--- src/rtl/mvb_pkg.sv ---
// Shared definitions for the MVB delimiter sequencer: fmt codes, default
// delimiter patterns/lengths, FSM state type and a max-length helper.
package mvb_pkg;

    localparam logic [1:0] FMT_ILLEGAL = 2'b00;
    localparam logic [1:0] FMT_MASTER  = 2'b01;
    localparam logic [1:0] FMT_SLAVE   = 2'b10;
    localparam logic [1:0] FMT_END     = 2'b11;

    localparam int unsigned M_LEN_DEF = 18;
    localparam int unsigned S_LEN_DEF = 18;
    localparam int unsigned E_LEN_DEF = 4;

    localparam logic [17:0] M_PAT_DEF = 18'b111001001001000000;
    localparam logic [17:0] S_PAT_DEF = 18'b111111110110110110;
    localparam logic [3:0]  E_PAT_DEF = 4'b0110;

    typedef enum logic {
        ST_IDLE = 1'b0,
        ST_SEND = 1'b1
    } state_e;

    function automatic int unsigned max_len(input int unsigned a,
                                            input int unsigned b,
                                            input int unsigned c);
        int unsigned m;
        m = (a > b) ? a : b;
        return (m > c) ? m : c;
    endfunction

endpackage

--- src/rtl/mvb_sym_ticker.sv ---
// Symbol hold counter: counts 0..OVS-1 while enabled and flags the last
// clock of each symbol with sym_last.
module mvb_sym_ticker #(
    parameter int unsigned OVS = 1
) (
    input  logic clk_3M,
    input  logic reset,
    input  logic clr,
    input  logic en,
    output logic sym_last
);

    localparam int unsigned        HOLD_W   = $clog2(OVS) + 1;
    localparam logic [HOLD_W-1:0]  HOLD_MAX = HOLD_W'(OVS - 1);

    logic [HOLD_W-1:0] hold_q, hold_d;

    assign sym_last = en && (hold_q == HOLD_MAX);

    always_comb begin
        hold_d = hold_q;
        if (clr) begin
            hold_d = '0;
        end else if (en) begin
            hold_d = sym_last ? '0 : hold_q + 1'b1;
        end
    end

    always_ff @(posedge clk_3M) begin
        if (reset) begin
            hold_q <= '0;
        end else begin
            hold_q <= hold_d;
        end
    end

endmodule

--- src/rtl/mvb_delim_seq.sv ---
// MVB frame-delimiter sequencer: latches a delimiter on start/ready and
// shifts it MSB-first onto line_out, each symbol held for OVS clocks.
module mvb_delim_seq
    import mvb_pkg::*;
#(
    parameter int unsigned       OVS      = 1,
    parameter logic              IDLE_LVL = 1'b0,
    parameter int unsigned       M_LEN    = M_LEN_DEF,
    parameter int unsigned       S_LEN    = S_LEN_DEF,
    parameter int unsigned       E_LEN    = E_LEN_DEF,
    parameter logic [M_LEN-1:0]  M_PAT    = M_PAT_DEF,
    parameter logic [S_LEN-1:0]  S_PAT    = S_PAT_DEF,
    parameter logic [E_LEN-1:0]  E_PAT    = E_PAT_DEF
) (
    input  logic       clk_3M,
    input  logic       reset,
    input  logic       start,
    input  logic [1:0] fmt,
    input  logic       abort,
    output logic       ready,
    output logic       tx_en,
    output logic       line_out,
    output logic       done,
    output logic       fmt_err,
    output logic       aborted
);

    localparam int unsigned MAX_W = max_len(M_LEN, S_LEN, E_LEN);
    localparam int unsigned SYM_W = $clog2(MAX_W) + 1;

    // Patterns left-aligned so the first symbol is always at bit MAX_W-1.
    localparam logic [MAX_W-1:0] M_AL = MAX_W'(M_PAT) << (MAX_W - M_LEN);
    localparam logic [MAX_W-1:0] S_AL = MAX_W'(S_PAT) << (MAX_W - S_LEN);
    localparam logic [MAX_W-1:0] E_AL = MAX_W'(E_PAT) << (MAX_W - E_LEN);

    state_e            state_q, state_d;
    logic [MAX_W-1:0]  sr_q, sr_d;
    logic [SYM_W-1:0]  sym_q, sym_d;
    logic [SYM_W-1:0]  last_q, last_d;
    logic              ready_q, ready_d;
    logic              tx_en_q, tx_en_d;
    logic              line_q, line_d;
    logic              done_q, done_d;
    logic              fmt_err_q, fmt_err_d;
    logic              aborted_q, aborted_d;

    logic [MAX_W-1:0]  pat_sel;
    logic [SYM_W-1:0]  last_sel;
    logic              sym_last;
    logic              tick_en;
    logic              tick_clr;

    assign tick_en  = (state_q == ST_SEND);
    assign tick_clr = (state_q != ST_SEND) || abort;

    mvb_sym_ticker #(
        .OVS (OVS)
    ) u_ticker (
        .clk_3M   (clk_3M),
        .reset    (reset),
        .clr      (tick_clr),
        .en       (tick_en),
        .sym_last (sym_last)
    );

    always_comb begin
        pat_sel  = M_AL;
        last_sel = SYM_W'(M_LEN - 1);
        unique case (fmt)
            FMT_SLAVE: begin
                pat_sel  = S_AL;
                last_sel = SYM_W'(S_LEN - 1);
            end
            FMT_END: begin
                pat_sel  = E_AL;
                last_sel = SYM_W'(E_LEN - 1);
            end
            default: ;
        endcase
    end

    always_comb begin
        state_d   = state_q;
        sr_d      = sr_q;
        sym_d     = sym_q;
        last_d    = last_q;
        ready_d   = ready_q;
        tx_en_d   = tx_en_q;
        line_d    = line_q;
        done_d    = 1'b0;
        fmt_err_d = 1'b0;
        aborted_d = 1'b0;
        case (state_q)
            ST_IDLE: begin
                ready_d = 1'b1;
                tx_en_d = 1'b0;
                line_d  = IDLE_LVL;
                if (start && ready_q) begin
                    if (fmt == FMT_ILLEGAL) begin
                        fmt_err_d = 1'b1;
                    end else begin
                        state_d = ST_SEND;
                        sr_d    = pat_sel;
                        sym_d   = '0;
                        last_d  = last_sel;
                        ready_d = 1'b0;
                        tx_en_d = 1'b1;
                        line_d  = pat_sel[MAX_W-1];
                    end
                end
            end
            ST_SEND: begin
                // abort has priority over the final-symbol completion
                if (abort) begin
                    state_d   = ST_IDLE;
                    ready_d   = 1'b1;
                    tx_en_d   = 1'b0;
                    line_d    = IDLE_LVL;
                    aborted_d = 1'b1;
                end else if (sym_last) begin
                    if (sym_q == last_q) begin
                        state_d = ST_IDLE;
                        ready_d = 1'b1;
                        tx_en_d = 1'b0;
                        line_d  = IDLE_LVL;
                        done_d  = 1'b1;
                    end else begin
                        sr_d   = sr_q << 1;
                        sym_d  = sym_q + 1'b1;
                        line_d = sr_d[MAX_W-1];
                    end
                end
            end
            default: state_d = ST_IDLE;
        endcase
    end

    always_ff @(posedge clk_3M) begin
        if (reset) begin
            state_q   <= ST_IDLE;
            sr_q      <= '0;
            sym_q     <= '0;
            last_q    <= '0;
            ready_q   <= 1'b1;
            tx_en_q   <= 1'b0;
            line_q    <= IDLE_LVL;
            done_q    <= 1'b0;
            fmt_err_q <= 1'b0;
            aborted_q <= 1'b0;
        end else begin
            state_q   <= state_d;
            sr_q      <= sr_d;
            sym_q     <= sym_d;
            last_q    <= last_d;
            ready_q   <= ready_d;
            tx_en_q   <= tx_en_d;
            line_q    <= line_d;
            done_q    <= done_d;
            fmt_err_q <= fmt_err_d;
            aborted_q <= aborted_d;
        end
    end

    assign ready    = ready_q;
    assign tx_en    = tx_en_q;
    assign line_out = line_q;
    assign done     = done_q;
    assign fmt_err  = fmt_err_q;
    assign aborted  = aborted_q;

endmodule

--- config.mk ---
export PLATFORM = asap7
export DESIGN_NAME = mvb_delim_seq
export DESIGN_NICKNAME = d
export VERILOG_FILES = /design/src/rtl/mvb_pkg.sv /design/src/rtl/mvb_sym_ticker.sv /design/src/rtl/mvb_delim_seq.sv
export SDC_FILE = /design/constraint.sdc
export NUM_CORES = 1
export LEC_CHECK = 0
export ABC_AREA = 1
export BUFFER_PORTS_ARGS = -buffer_cell BUFx2_ASAP7_75t_R
export CORE_MARGIN = 1
export CORE_UTILIZATION = 60
export CORNER = BC
export DETAILED_ROUTE_END_ITERATION = 7
export PLACE_DENSITY_LB_ADDON = 0.15
export SETUP_SLACK_MARGIN = 20.0
export SYNTH_ARGS = -nofsm -noshare
export SYNTH_HDL_FRONTEND = slang
export SYNTH_SLANG_ARGS = --single-unit
--- constraint.sdc ---
# times in ps, capacitances in fF
create_clock -name clk_3M -period 540 [get_ports clk_3M]
set_clock_uncertainty 15 [all_clocks]
set_input_delay 27 -clock clk_3M [delete_from_list [all_inputs] [get_ports clk_3M]]
set_output_delay 27 -clock clk_3M [all_outputs]
set_load 5 [all_outputs]
==> Yosys cells after proc, flatten, opt, wreduce, memory -nomap -nowiden <==
Index checks and enable logic that the tools add are counted.
{ "classes": {"n_reduce_logical": 11, "add_sub_neg": 2, "n_mux": 39, "bitwise_logic": 5, "eq_ne": 10} }
{ "ops": {"columns": ["cell", "n"], "rows": [
  ["17-bit two-way mux", 5],
  ["18-bit one-hot mux with 2 select lines", 1],
  ["17-bit one-hot mux with 2 select lines", 1],
  ["6-bit two-way mux", 5],
  ["1-bit two-way mux", 21],
  ["6-bit one-hot mux with 2 select lines", 1],
  ["1-bit one-hot mux with 2 select lines", 4],
  ["6-bit by 1-bit adder with 6-bit output, second input constant", 1],
  ["6-bit == test", 1],
  ["2-bit inequality test, second input constant", 3],
  ["3-bit by 2-bit inequality test with 1-bit output, second input constant", 2],
  ["5-bit two-way mux", 1],
  ["1-bit inverter", 5],
  ["5-bit AND reduction", 1],
  ["2-bit == test, second input constant", 2],
  ["2-bit by 1-bit inequality test with 1-bit output, second input constant", 2],
  ["2-bit OR reduction", 2],
  ["4-bit OR reduction", 1],
  ["3-bit AND reduction", 1],
  ["3-bit OR reduction", 1],
  ["1-bit logical AND", 2],
  ["2-bit logical NOT", 1],
  ["2-bit AND reduction", 1],
  ["1-bit adder, second input constant", 1],
  ["1-bit logical OR", 1]
]} }
{ "totals": {"input_bits": 6, "wordCells": 78, "regBits": 37} }

==> Logic depth before layout (Yosys ltp) <==
Gate-level depths: netlist of run 1.
{ "depth": {"depth_word": 5, "depth_mapped": 8, "depth_no_buf": 7} }

==> Modules after synthesis <==
A second synthesis of run 1 with hierarchy kept.
{ "unflattened": {"cells_unflattened": 225, "hier_area_um2": 28.096} }
{ "modules_own_cells": {"columns": ["module", "instances", "area_per_inst_um2", "cells_per_inst", "seq_area_each_um2"], "rows": [
  ["mvb_delim_seq", 1, 27.396, 220, 9.331],
  ["mvb_sym_ticker", 1, 0.700, 5, 0.292]
]} }

==> Worst setup path after synthesis of run 1 <==
Ideal clock, no wire load.
{ "synth_timing": {"path_kind": "reg-to-reg", "start": "register sym_q[4]", "end": "register sr_q[12]", "slack_ps": 333.2, "setup_time_ps": 15.4, "path_buffers": 1, "synth_period_minus_slack_ps": 206.8, "required_time_ps": 509.6, "arrival_time_ps": 176.4, "path_stages_with_launch": 8, "path_cell_list": "DFFHQNx1 > XNOR2x2 > NAND2x2 > OAI21x1 > NAND2x2 > BUFx12f > NOR2x1 > NOR2x2"} }
{ "synth_between": {"elab_chain_cells": 3} }
{ "synth_lines": {"columns": ["item", "line", "rtl"], "rows": [
  ["start, declared", "mvb_delim_seq.sv:38", "logic [SYM_W-1:0] sym_q, sym_d;"],
  ["start signal, assigned", "mvb_delim_seq.sv:153", "sym_q <= sym_d;"],
  ["6-bit == test", "mvb_delim_seq.sv:121", "if (sym_q == last_q) begin"],
  ["2-bit inequality test (no source line)", null, null],
  ["5-bit AND reduction (no source line)", null, null],
  ["end signal, assigned", "mvb_delim_seq.sv:152", "sr_q <= sr_d;"],
  ["end, declared", "mvb_delim_seq.sv:37", "logic [MAX_W-1:0] sr_q, sr_d;"]
]} }
Every way passes these cells.
A chain may end at the register's enable or synchronous reset.

==> Worst setup path after layout of run 1 <==
{ "layout_timing": {"start": "register state_q", "end": "register sr_q[13]"} }
{ "layout_between": {"elab_chain_cells": 3} }
{ "layout_lines": {"columns": ["item", "line", "rtl"], "rows": [
  ["start, declared", "mvb_delim_seq.sv:36", "state_e state_q, state_d;"],
  ["start signal, assigned", "mvb_delim_seq.sv:151", "state_q <= state_d;"],
  ["1-bit logical AND / 1-bit inverter (equally long branches)", null, null],
  ["2-bit by 1-bit inequality test with 1-bit output (no source line) / 2-bit inequality test (equally long branches)", null, null],
  ["5-bit AND reduction (no source line)", null, null]
]} }
Several ways; a longest one is shown, not always the timed one.

==> results of run 1 <==
-- synth_stat cells (2+ instances only) --
master / count / share of area, %
AND2x2: 4 / 1.3
XOR2x2: 4 / 2.3
NOR2x2: 7 / 3.7
OA21x2: 7 / 2.6
NAND2x2: 3 / 1.6
BUFx6f: 2 / 1.1
AND3x1: 8 / 2.6
NOR2x1: 35 / 11
AOI21x1: 13 / 5.5
NAND3x1: 2 / 1.2
BUFx2: 4 / 1.1
OAI21x1: 19 / 8.1
XNOR2x1: 2 / 1.3
AO21x1: 15 / 4.8
DFFHQNx1: 33 / 35
NAND2x1: 16 / 5.1
INVx1: 31 / 5.0
BUFx3: 2 / 0.64
-- routing by layer --
layer,up-vias,GRT usage [%]
M6,0,0
M7,-,0
M1,703,-
M3,61,14.2
M4,12,2.20
M2,913,15.7
M5,0,1.63
-- cell usage in the layout (no fill, tap or decap), drive strengths merged --
cell type,n
INV,32
BUF,24
AND4,1
AOI21,13
AOI211,1
XNOR2,3
AO21,15
AND3,9
NAND3,2
OA21,7
AND2,4
NAND2,19
OAI21,19
TIELO,1
AND5,1
XOR2,4
DFFHQN,33
NOR2,42
NOR3,1
-- stage by stage --
step	cells	utilization, %	total power [mW]
after global routing	279	67.7	0.221
final	279	67.7	0.215
after CTS	279	67.7	0.216
after global placement	266	65.1	0.167
after floorplan	218	-	0.164
after detailed placement	267	65.6	0.169
-- logic make-up after synthesis --
kind of cell	Yosys count
buffers and inverters	43
DFF	33
xor gates and xnor gates	7
AOI/OAI and AO/OA	55
and+or+nand+nor	79
other	1
-- worst max-delay path by stage --
stage	end
final	sr_q[13]
after global routing	sr_q[2]
after CTS	sr_q[13]
after global placement	sym_q[0]
after floorplan	sr_q[12]
after detailed placement	sr_q[9]
-- worst reg2reg max path, stage delays in order (launching register included) --
cell and delay [ps]:
DFFHQNx1 72, NOR2x1 34, AND2x2 29, AOI21x1 40, BUFx10 36, OAI21x1 14, NOR2x2 10
-- power groups by stage --
stage | registers (mW) | clock network [mW] | logic, mW
CTS | 0.107 | 0.0500 | 0.0585
detailed placement | 0.111 | 0 | 0.0576
global placement | 0.111 | 0 | 0.0559
finish | 0.107 | 0.0496 | 0.0586
global route | 0.108 | 0.0526 | 0.0610
floorplan | 0.109 | 0 | 0.0544
-- layout make-up --
type	instances	share of cell area (%)
clock buffers	7	1.89
inverters	32	4.82
multi-input cells	141	50.9
flip-flops and latches	33	32.8
well taps	48	4.77
tie cells	1	0.149
repair buffers	17	4.67
==> metrics.md, run 1 <==
| Metric | Value |
|---|---|
| Status | `completed` |
| Routed vias/inst | `around 6.1` |
| Vias in the first global route | `1622` |
| M3 wire len | `just over 200 µm` |
| CP Data Required Time | `between 500 and 600 ps` |
| Mapped Area | `27.4 µm²` |
| Worst Setup SP | `state_q` |
| IO Port Bufs | `11` |
| Design area | `approximately 29 µm²` |
| DR vias | `~1700` |
| Syn Nets | `224` |
| Mapped Cells | `218` |
| Hold Crit Class | `input pin to register` |
| Die H | `a little under 9 µm` |
| Arrival time at the worst endpoint | `271 ps` |
| Critical Path Slowest Stage Cell | `DFFHQNx1` |
| Final net count | `237` |
| Number of gates resized after CTS | `0` |
| Worst-path maximum fanout | `12` |
| Uppermost layer routed | `M5` |
| CTS Buffer Depth | `2` |
| Largest net degree at the start of global routing | `23` |
| R2r setup slk | `between 200 and 300 ps` |
| Buffers plus inverters on the worst setup path | `1` |
| Pint | `around 0.15 mW` |
| Max FFs per register | `16` |
| XOR/XNOR share of the synthesized area | `4.21%` |
| Hold_buf cts | `5` |
| Root Driver | `BUFx2` |
| M4 WL | `26 µm` |
| Ys Warns | `1` |
| Post-synthesis compound-gate area fraction | `roughly 22%` |
| CP Depth | `6` |
| Worst R2R Start | `state_q` |
| Area grow syn2layout | `7.36%` |
| Peak VDD IR | `1.19 mV` |
| Worst slew pin tran | `just under 200 ps` |
| CP Capture Type | `register` |
| R2R Path End | `sr_q[13]` |
| Final setup fails | `0` |
| Hold depth | `3` |
| Slew margin rel. | `39.3%` |
| Slowest cell delay on critical path | `72 ps` |
| Total setup buffers inserted after CTS | `0` |
| Hold endpoint | `tx_en` |
| Clock Latency Late Sink | `37 ps` |
| Routed WL | `around 400 µm` |
| Predominant post-synthesis flop cell | `DFFHQNx1` |
| Min cycle time layout | `258 ps` |
| DR iter-0 viols | `12` |
| Proportion of layout cells with a drive suffix above 1 | `22.5%` |
| # clock sinks | `33` |
| Startpoint Class | `register` |
| DR WL/cell | `1.44 µm` |
| # DRC | `0` |
| Area of the multi-input gates | `15.0 µm²` |
| Hold WS | `about 3.7 ps` |
| HP Start | `reset` |
| CTS H-tree depth | `2` |
| Avg Inst Size Synth | `0.125 µm²` |
| Gr usage total | `slightly below 7%` |
| CP top delay family | `flip-flops` |
| Post-DP Area | `28.4 µm²` |
| Setup TNS | `0 ps` |
| First-pass iteration count of the detailed router | `2` |
| Register area share after synthesis | `35.2%` |
| Register Area | `9.62 µm²` |
| Fillers | `about 250` |
| First-pass GRT wire length | `706 µm` |
| Asr flop ratio synth | `0%` |
| Gpl congestion | `0.500` |
| Unique masters post-synth | `29` |
| Post-synthesis simple-gate area fraction | `28.8%` |
| Flops & latches, synth | `33` |
| # rows | `24` |
| Lkg Pwr | `17.1 nW` |
| Slew Limit Fails | `0` |
| CTS buffer count | `5` |
| DP Wirelength | `approximately 290 µm` |
| Core box area | `43.4 µm²` |
| Total die area | `76.6 µm²` |
| FF-to-FF path depth | `6` |
| Clk pwr share | `23.0%` |
| Comb power frac | `27.2%` |
| Clock transition at path regs | `about 22 ps` |
| GRT overflow | `0` |
| Largest registers | `sr_q (16), sym_q (6), last_q (3)` |
| RSZ-0062 raised after global routing | `no` |
| Io pins | `12` |
| M2 wire length | `about 170 µm` |
| Sequential power share | `between 40% and 50%` |
| Main combinational cell family by area after synthesis | `simple AND/OR/NAND/NOR gates` |
| Peak Freq | `3880 MHz` |
| Antenna cell count | `0` |
| Final Hold Vio Count | `0` |
| Worst-path cell chain | `NOR2x1, AND2x2, AOI21x1, BUFx10, OAI21x1, NOR2x2` |
| Final Cycle Share | `between 40% and 50%` |
| Adder-cell share of the synthesized area | `0%` |
| Die W | `about 8.8 µm` |
| Initial Util | `63.0%` |
| Largest Register | `sr_q` |
| Critical path class | `register to register` |
| P per Cell Area | `7340 nW/µm²` |
| MaxCap Viol Count | `0` |
| CTS tree | `built` |
| Worst slack, placed | `283 ps` |
| NetSw | `0.0701 mW` |
| Sw Share | `32.5%` |
| Final worst setup slack | `282 ps` |
| Antenna Nets Post-Route | `0` |
Note: power is estimated with default switching activity, not from simulation.
==> run 2, diff against run 1 <==
--- a/config.mk
+++ b/config.mk
@@ -8,7 +8,7 @@
 export ABC_AREA = 1
 export BUFFER_PORTS_ARGS = -buffer_cell BUFx2_ASAP7_75t_R
 export CORE_MARGIN = 1
-export CORE_UTILIZATION = 60
+export CORE_UTILIZATION = 54
 export CORNER = BC
 export DETAILED_ROUTE_END_ITERATION = 7
 export PLACE_DENSITY_LB_ADDON = 0.15
==> constraint.sdc (replaced) <==
# times in ps, capacitances in fF
create_clock -name clk_3M -period 220 [get_ports clk_3M]
set_clock_uncertainty 15 [all_clocks]
set_input_delay 11 -clock clk_3M [delete_from_list [all_inputs] [get_ports clk_3M]]
set_output_delay 11 -clock clk_3M [all_outputs]
set_load 5 [all_outputs]
==> run 2 against run 1 <==
Non-clock buffer count rose by 22. Core utilization fell by 3.9 points. Sequential cell count did not move. Design area rose by 7.8%. Highest routed layer unchanged. Cell count rose by 9.7%. Critical path type unchanged. Routed wire length rose by 4.0%. Clock power rose to 3.2 times the previous value. Critical endpoint is now sr_q[9]. Sequential share of layout area fell by 2.3 points.
==> metrics.md, run 2 (synthesis gave the netlist of run 1 again) <==
| Metric | Value |
|---|---|
| Peak VDD IR | `3.95 mV (+230%)` |
| Largest net degree at the start of global routing | `17 (-26%)` |
| Io pins | `12 (unchanged)` |
| Final Total Pwr | `0.578 mW (+170%)` |
| Clock transition at path regs | `23 ps (+2 ps)` |
| CP Data Required Time | `236 ps (-318 ps)` |
| Total die area | `83.1 µm² (+8.5%)` |
| Peak Freq | `5170 MHz (+33%)` |
| Number of gates resized after CTS | `0 (unchanged)` |
| CTS H-tree depth | `2 (unchanged)` |
| Root Driver | `BUFx2` |
| CTS tree | `built` |
| R2r setup slk | `27 ps (-256 ps)` |
| Final net count | `259 (+9.3%)` |
| CTS buffer count | `5 (unchanged)` |
| Clock Latency Late Sink | `37 ps (about the same)` |
| DR iter-0 viols | `11 (-1)` |
| Hold WS | `5.20 ps (+1.54 ps)` |
| Area grow syn2layout | `15.7%` |
| RSZ-0062 raised after global routing | `no` |
| Slew Limit Fails | `0 (unchanged)` |
| Max FFs per register | `16 (unchanged)` |
| Core box area | `49.7 µm² (+14%)` |
| # DRC | `0 (unchanged)` |
| Hold Crit Class | `input pin to register` |
| DR WL/cell | `1.37 µm (-5.2%)` |
| Largest Register | `sr_q` |
| # rows | `26 (+8.3%)` |
| Final Hold Vio Count | `0 (unchanged)` |
| First-pass GRT wire length | `719 µm (+1.8%)` |
| Most frequent cells in the layout | `NOR2x1 (34), DFFHQNx1 (32), INVx1 (31)` |
| Slowest cell delay on critical path | `54 ps (-18 ps)` |
| Largest registers | `sr_q (16), sym_q (6), last_q (3)` |
| Proportion of layout cells with a drive suffix above 1 | `30.3% (+7.8 points)` |
| Min cycle time layout | `193 ps (-64.2 ps)` |
| Worst-path maximum fanout | `16 (+4)` |
| P per Cell Area | `18300 nW/µm² (+150%)` |
| Arrival time at the worst endpoint | `209 ps (-62 ps)` |
| GRT overflow | `0 (unchanged)` |
| Die W | `9.12 µm (+4.2%)` |
| Slew margin rel. | `82.3% (+43 points)` |
| R2R Path End | `sr_q[9]` |
| Startpoint Class | `register` |
| Routed WL | `419 µm (+4.0%)` |
| FF-to-FF path depth | `7 (+1)` |
| Critical path capture point | `sr_q[9]` |
| Worst-path cell chain | `XOR2x2, NOR2x1, NAND2x1, AOI21x1, BUFx3, OAI21x1, NOR2x2` |
| MaxCap Viol Count | `0 (unchanged)` |
| Gr usage total | `7.06% (+0.099 points)` |
| Initial Util | `55.1% (-8.0 points)` |
| Design area | `31.7 µm² (+7.8%)` |
| Lkg Pwr | `19.3 nW (+13%)` |
| CP Capture Type | `register` |
| Critical Path Slowest Stage Cell | `DFFHQNx2` |
| Die H | `9.12 µm (+4.2%)` |
| DR vias | `1738 (+2.9%)` |
| Antenna cell count | `0 (unchanged)` |
| Critical path class | `register to register` |
| Routed vias/inst | `5.68 (-6.2%)` |
| Final setup fails | `0 (unchanged)` |
| Finished Core Util | `63.7% (-3.9 points)` |
| Worst slew pin tran | `56.7 ps (-137 ps)` |
| Final Cycle Share | `87.9% (+40 points)` |
| CTS Buffer Depth | `2 (unchanged)` |
| Worst R2R Start | `sym_q[4]` |
| Worst Setup SP | `sym_q[4]` |
| Setup TNS | `0 ps (unchanged)` |
| DP Wirelength | `310 µm (+6.2%)` |
| # clock sinks | `33 (unchanged)` |
| Antenna Nets Post-Route | `0 (unchanged)` |
| Status | `completed` |
| First-pass iteration count of the detailed router | `3 (+1)` |
| IO Port Bufs | `11 (unchanged)` |
| Most common cell after layout, fill and taps aside | `NOR2x1` |
| Post-DP Area | `29.8 µm² (+4.7%)` |
| Vias in the first global route | `1719 (+6.0%)` |
| Gpl congestion | `0.550 (+10%)` |
[run 2: cell types whose count changed in the layout (fill, tap and decap cells not counted), sizes merged]
cell,delta
BUF,+23
[run 2: power breakdown]
group	internal, mW	switching (mW)
clock network	0.0829	0.0784
logic	0.0649	0.0907
registers	0.251	0.0103
[run 2: area by class of cell]
| class | instances | area (µm²) |
|---|---|---|
| clock buffer | 8 | 0.831 |
| fill | 261 | 18.0 |
| inverter | 32 | 1.41 |
| multi-input combinational | 141 | 15.0 |
| sequential | 33 | 9.64 |
| tap | 52 | 1.52 |
| tie | 1 | 0.0437 |
| timing repair buffer | 39 | 3.19 |
[run 2: what timing repair did]
action,CTS,global route
endpoints found under the hold margin,14,0
setup buffers,0,2
endpoints found under the setup margin,0,7
hold buffers,12,0
[run 2: worst min path at each step]
stage           from       to  slack, ps  cells past startpoint
3_5_place_dp   abort  aborted         11                      2
3_3_place_gp   abort  aborted         11                      2
5_1_grt        abort  aborted          5                      5
6_report       abort  aborted          5                      5
4_1_cts        abort  aborted          4                      5
2_1_floorplan  abort  aborted         -3                      1
[run 2: stage by stage]
stage          setup slack [ps]  std cells
6_report                   26.5        306
5_1_grt                    22.6        306
4_1_cts                    22.8        304
3_5_place_dp               25.2        284
3_3_place_gp               26.6        284
2_1_floorplan              18.4        218
[run 2: critical path, delay by kind of cell, from the launching register on]
family / cells / cell delay (ps)
buffers and inverters: 1 / 29
XOR/XNOR: 1 / 25
flip-flops: 1 / 54
AO/OA/AOI/OAI: 2 / 28
AND/OR/NAND/NOR: 3 / 30
[run 2: routing by layer]
| layer | wire length (µm) | global-route usage [%] | part of all wire [%] | vias up |
|---|---|---|---|---|
| M1 | - | - | - | 748 |
| M6 | 0 | 0 | 0 | 0 |
| M2 | 152 | 13.8 | 36 | 921 |
| M5 | 9 | 1.45 | 2.1 | 0 |
| M3 | 235 | 16.3 | 56 | 53 |
| M4 | 21 | 2.26 | 5.0 | 16 |
| M7 | 0 | 0 | 0 | - |
==> run 3, diff against run 2 <==
--- a/config.mk
+++ b/config.mk
@@ -8,7 +8,7 @@
 export ABC_AREA = 1
 export BUFFER_PORTS_ARGS = -buffer_cell BUFx2_ASAP7_75t_R
 export CORE_MARGIN = 1
-export CORE_UTILIZATION = 54
+export CORE_UTILIZATION = 30
 export CORNER = BC
 export DETAILED_ROUTE_END_ITERATION = 7
 export PLACE_DENSITY_LB_ADDON = 0.15
==> run 3 against run 2 <==
Setup slack gained 0.29 ps. Count of clock-buffer cells in the layout is 1 lower. Non-clock buffer count fell by 2. Cell count increased by 5.2%. Largest cell class unchanged. Largest power group unchanged.
==> metrics.md, run 3 (synthesis gave the netlist of run 1 again) <==
| Metric | Value |
|---|---|
| Status | `completed` |
| Antenna cell count | `0 (unchanged)` |
| # DRC | `0 (unchanged)` |
| Critical path class | `register to register` |
| Setup TNS | `0 ps (unchanged)` |
| Routed WL | `457 µm (+9.1%)` |
| Core box area | `89.8 µm² (+81%)` |
| Peak VDD IR | `3.53 mV (-11%)` |
| Arrival time at the worst endpoint | `208 ps (about the same)` |
| Final Cycle Share | `87.8% (-0.13 points)` |
| Largest registers | `sr_q (16), sym_q (6), last_q (3)` |
| Clock transition at path regs | `23 ps (about the same)` |
| Busiest grt layer | `M2` |
| Largest Register | `sr_q` |
| Io pins | `12 (unchanged)` |
| Final Hold Vio Count | `0 (unchanged)` |
| M3 Use GR | `8.52% (-7.8 points)` |
| GRT overflow | `0 (unchanged)` |
| Global Route M2 Usage | `10.5% (-3.3 points)` |
| FF-to-FF path depth | `8 (+1)` |
| Antenna Nets Post-Route | `0 (unchanged)` |
| CTS Buffer Depth | `2 (unchanged)` |
| First-pass GRT wire length | `766 µm (+6.5%)` |
| Final worst setup slack | `26.8 ps (+0.290 ps)` |
| Area grow syn2layout | `16.2%` |
| Final net count | `257 (-0.77%)` |
| IO Port Bufs | `11 (unchanged)` |
| P per Cell Area | `17200 nW/µm² (-5.9%)` |
| Worst slack, placed | `24.4 ps (-0.791 ps)` |
| Min cycle time layout | `193 ps (-0.290 ps)` |
| Die H | `11.5 µm (+27%)` |
| CP Capture Type | `register` |
| DP Wirelength | `322 µm (+3.7%)` |
| Vias in the first global route | `1641 (-4.5%)` |
| Largest net degree at the start of global routing | `17 (unchanged)` |
| Slew margin rel. | `81.5% (-0.79 points)` |
| M4 GRT Util | `1.58% (-0.69 points)` |
| Design area | `31.8 µm² (+0.41%)` |
| Die W | `11.5 µm (+27%)` |
| Lkg Pwr | `18.9 nW (-2.1%)` |
| Most frequent cells in the layout | `NOR2x1 (34), INVx1 (31), DFFHQNx1 (31)` |
| CTS buffer count | `5 (unchanged)` |
| DR WL/cell | `1.42 µm (+3.6%)` |
| Max FFs per register | `16 (unchanged)` |
| # rows | `35 (+35%)` |
| Worst-path maximum fanout | `9 (-7)` |
| Most common cell after layout, fill and taps aside | `NOR2x1` |
| Proportion of layout cells with a drive suffix above 1 | `30.2% (-0.16 points)` |
| Peak Freq | `5180 MHz (+0.15%)` |
| Gr usage total | `4.39% (-2.7 points)` |
| CTS tree | `built` |
| Hold WS | `0.772 ps (-4.43 ps)` |
| Total die area | `133 µm² (+60%)` |
| Hold depth | `4 (-1)` |
| Post-DP Area | `30.1 µm² (+0.98%)` |
| DR vias | `1705 (-1.9%)` |
| MaxCap Viol Count | `0 (unchanged)` |
| Slew Limit Fails | `0 (unchanged)` |
| DR iter-0 viols | `42 (+31)` |
| CTS H-tree depth | `2 (unchanged)` |
| Fillers | `470 (+80%)` |
| Initial Util | `30.5% (-25 points)` |
| Clock Latency Late Sink | `38 ps (about the same)` |
| Gpl congestion | `0.508 (-7.6%)` |
| Startpoint Class | `register` |
| RSZ-0062 raised after global routing | `no` |
| Final setup fails | `0 (unchanged)` |
| First-pass iteration count of the detailed router | `2 (-1)` |
| # clock sinks | `33 (unchanged)` |
| Root Driver | `BUFx2` |
| Worst slew pin tran | `59.2 ps (+2.53 ps)` |
| Routed vias/inst | `5.30 (-6.8%)` |
| Hold Crit Class | `input pin to register` |
| CP Data Required Time | `235 ps (about the same)` |
run 3: cell count changes in the layout (fill, tap and decap cells not counted):
cell | previous run | this run
DFFHQNx2 | 1 | 2
BUFx3 | 14 | 12
BUFx12 | 1 | 0
BUFx2 | 28 | 29
INVx3 | 0 | 1
BUFx6f | 2 | 1
DFFHQNx1 | 32 | 31
run 3: final timing paths:
| kind | from | end | slack, ps |
|---|---|---|---|
| worst min-delay path | reset | last_q[0] | 0.8 |
| worst max register to register | sym_q[2] | sr_q[1] | 27 |
| worst max-delay path | sym_q[2] | sr_q[1] | 27 |
| worst min register to register | sr_q[3] | sr_q[3] | 33 |
run 3: power breakdown:
group | switching (mW) | internal, mW | leakage [nW] | total [mW]
combinational | 0.0908 | 0.0632 | 13.1 | 0.154
clock | 0.0819 | 0.0498 | 0.397 | 0.132
sequential | 0.00981 | 0.251 | 5.42 | 0.260
run 3: cell type report:
type                            instances  area [µm²]  share of cell area (%)
Tap cell                               70        2.04                    6.42
Multi-Input combinational cell        141        15.0                    47.2
Sequential cell                        33        9.65                    30.4
Tie cell                                1      0.0437                   0.138
Inverter                               32        1.41                    4.45
Timing Repair Buffer                   37        2.99                    9.40
Clock inverter                          1      0.0729                   0.229
Clock buffer                            7       0.554                    1.74
run 3: per-stage QoR:
step | std cells | power (mW) | utilization, %
global placement | 300 | 0.419 | 33.5
detailed placement | 300 | 0.419 | 33.5
global route | 322 | 0.566 | 35.4
CTS | 320 | 0.551 | 35.1
floorplan | 218 | 0.403 | -
finish | 322 | 0.546 | 35.4
run 3: worst max-delay path: stages (launching register included):
cell	delay [ps]
DFFHQNx1	55
NAND2x1	15
NOR2x1	13
NAND2x2	12
OAI21x1	12
NAND2x2	20
BUFx6f	22
NOR2x1	10
NOR2x1	8
run 3: per-layer routing:
| metal | part of all wire, % | vias up | routed length (µm) |
|---|---|---|---|
| M1 | - | 743 | - |
| M2 | 46 | 919 | 208 |
| M3 | 49 | 30 | 222 |
| M4 | 3.9 | 13 | 18 |
| M5 | 1.8 | 0 | 8 |
| M6 | 0 | 0 | 0 |
| M7 | 0 | - | 0 |
run 3: what timing repair did:
action	CTS	global route
endpoints found under the setup margin	0	4
gates resized for setup	0	2
setup buffers	0	2
hold buffers	12	0
hold endpoints to repair	14	0
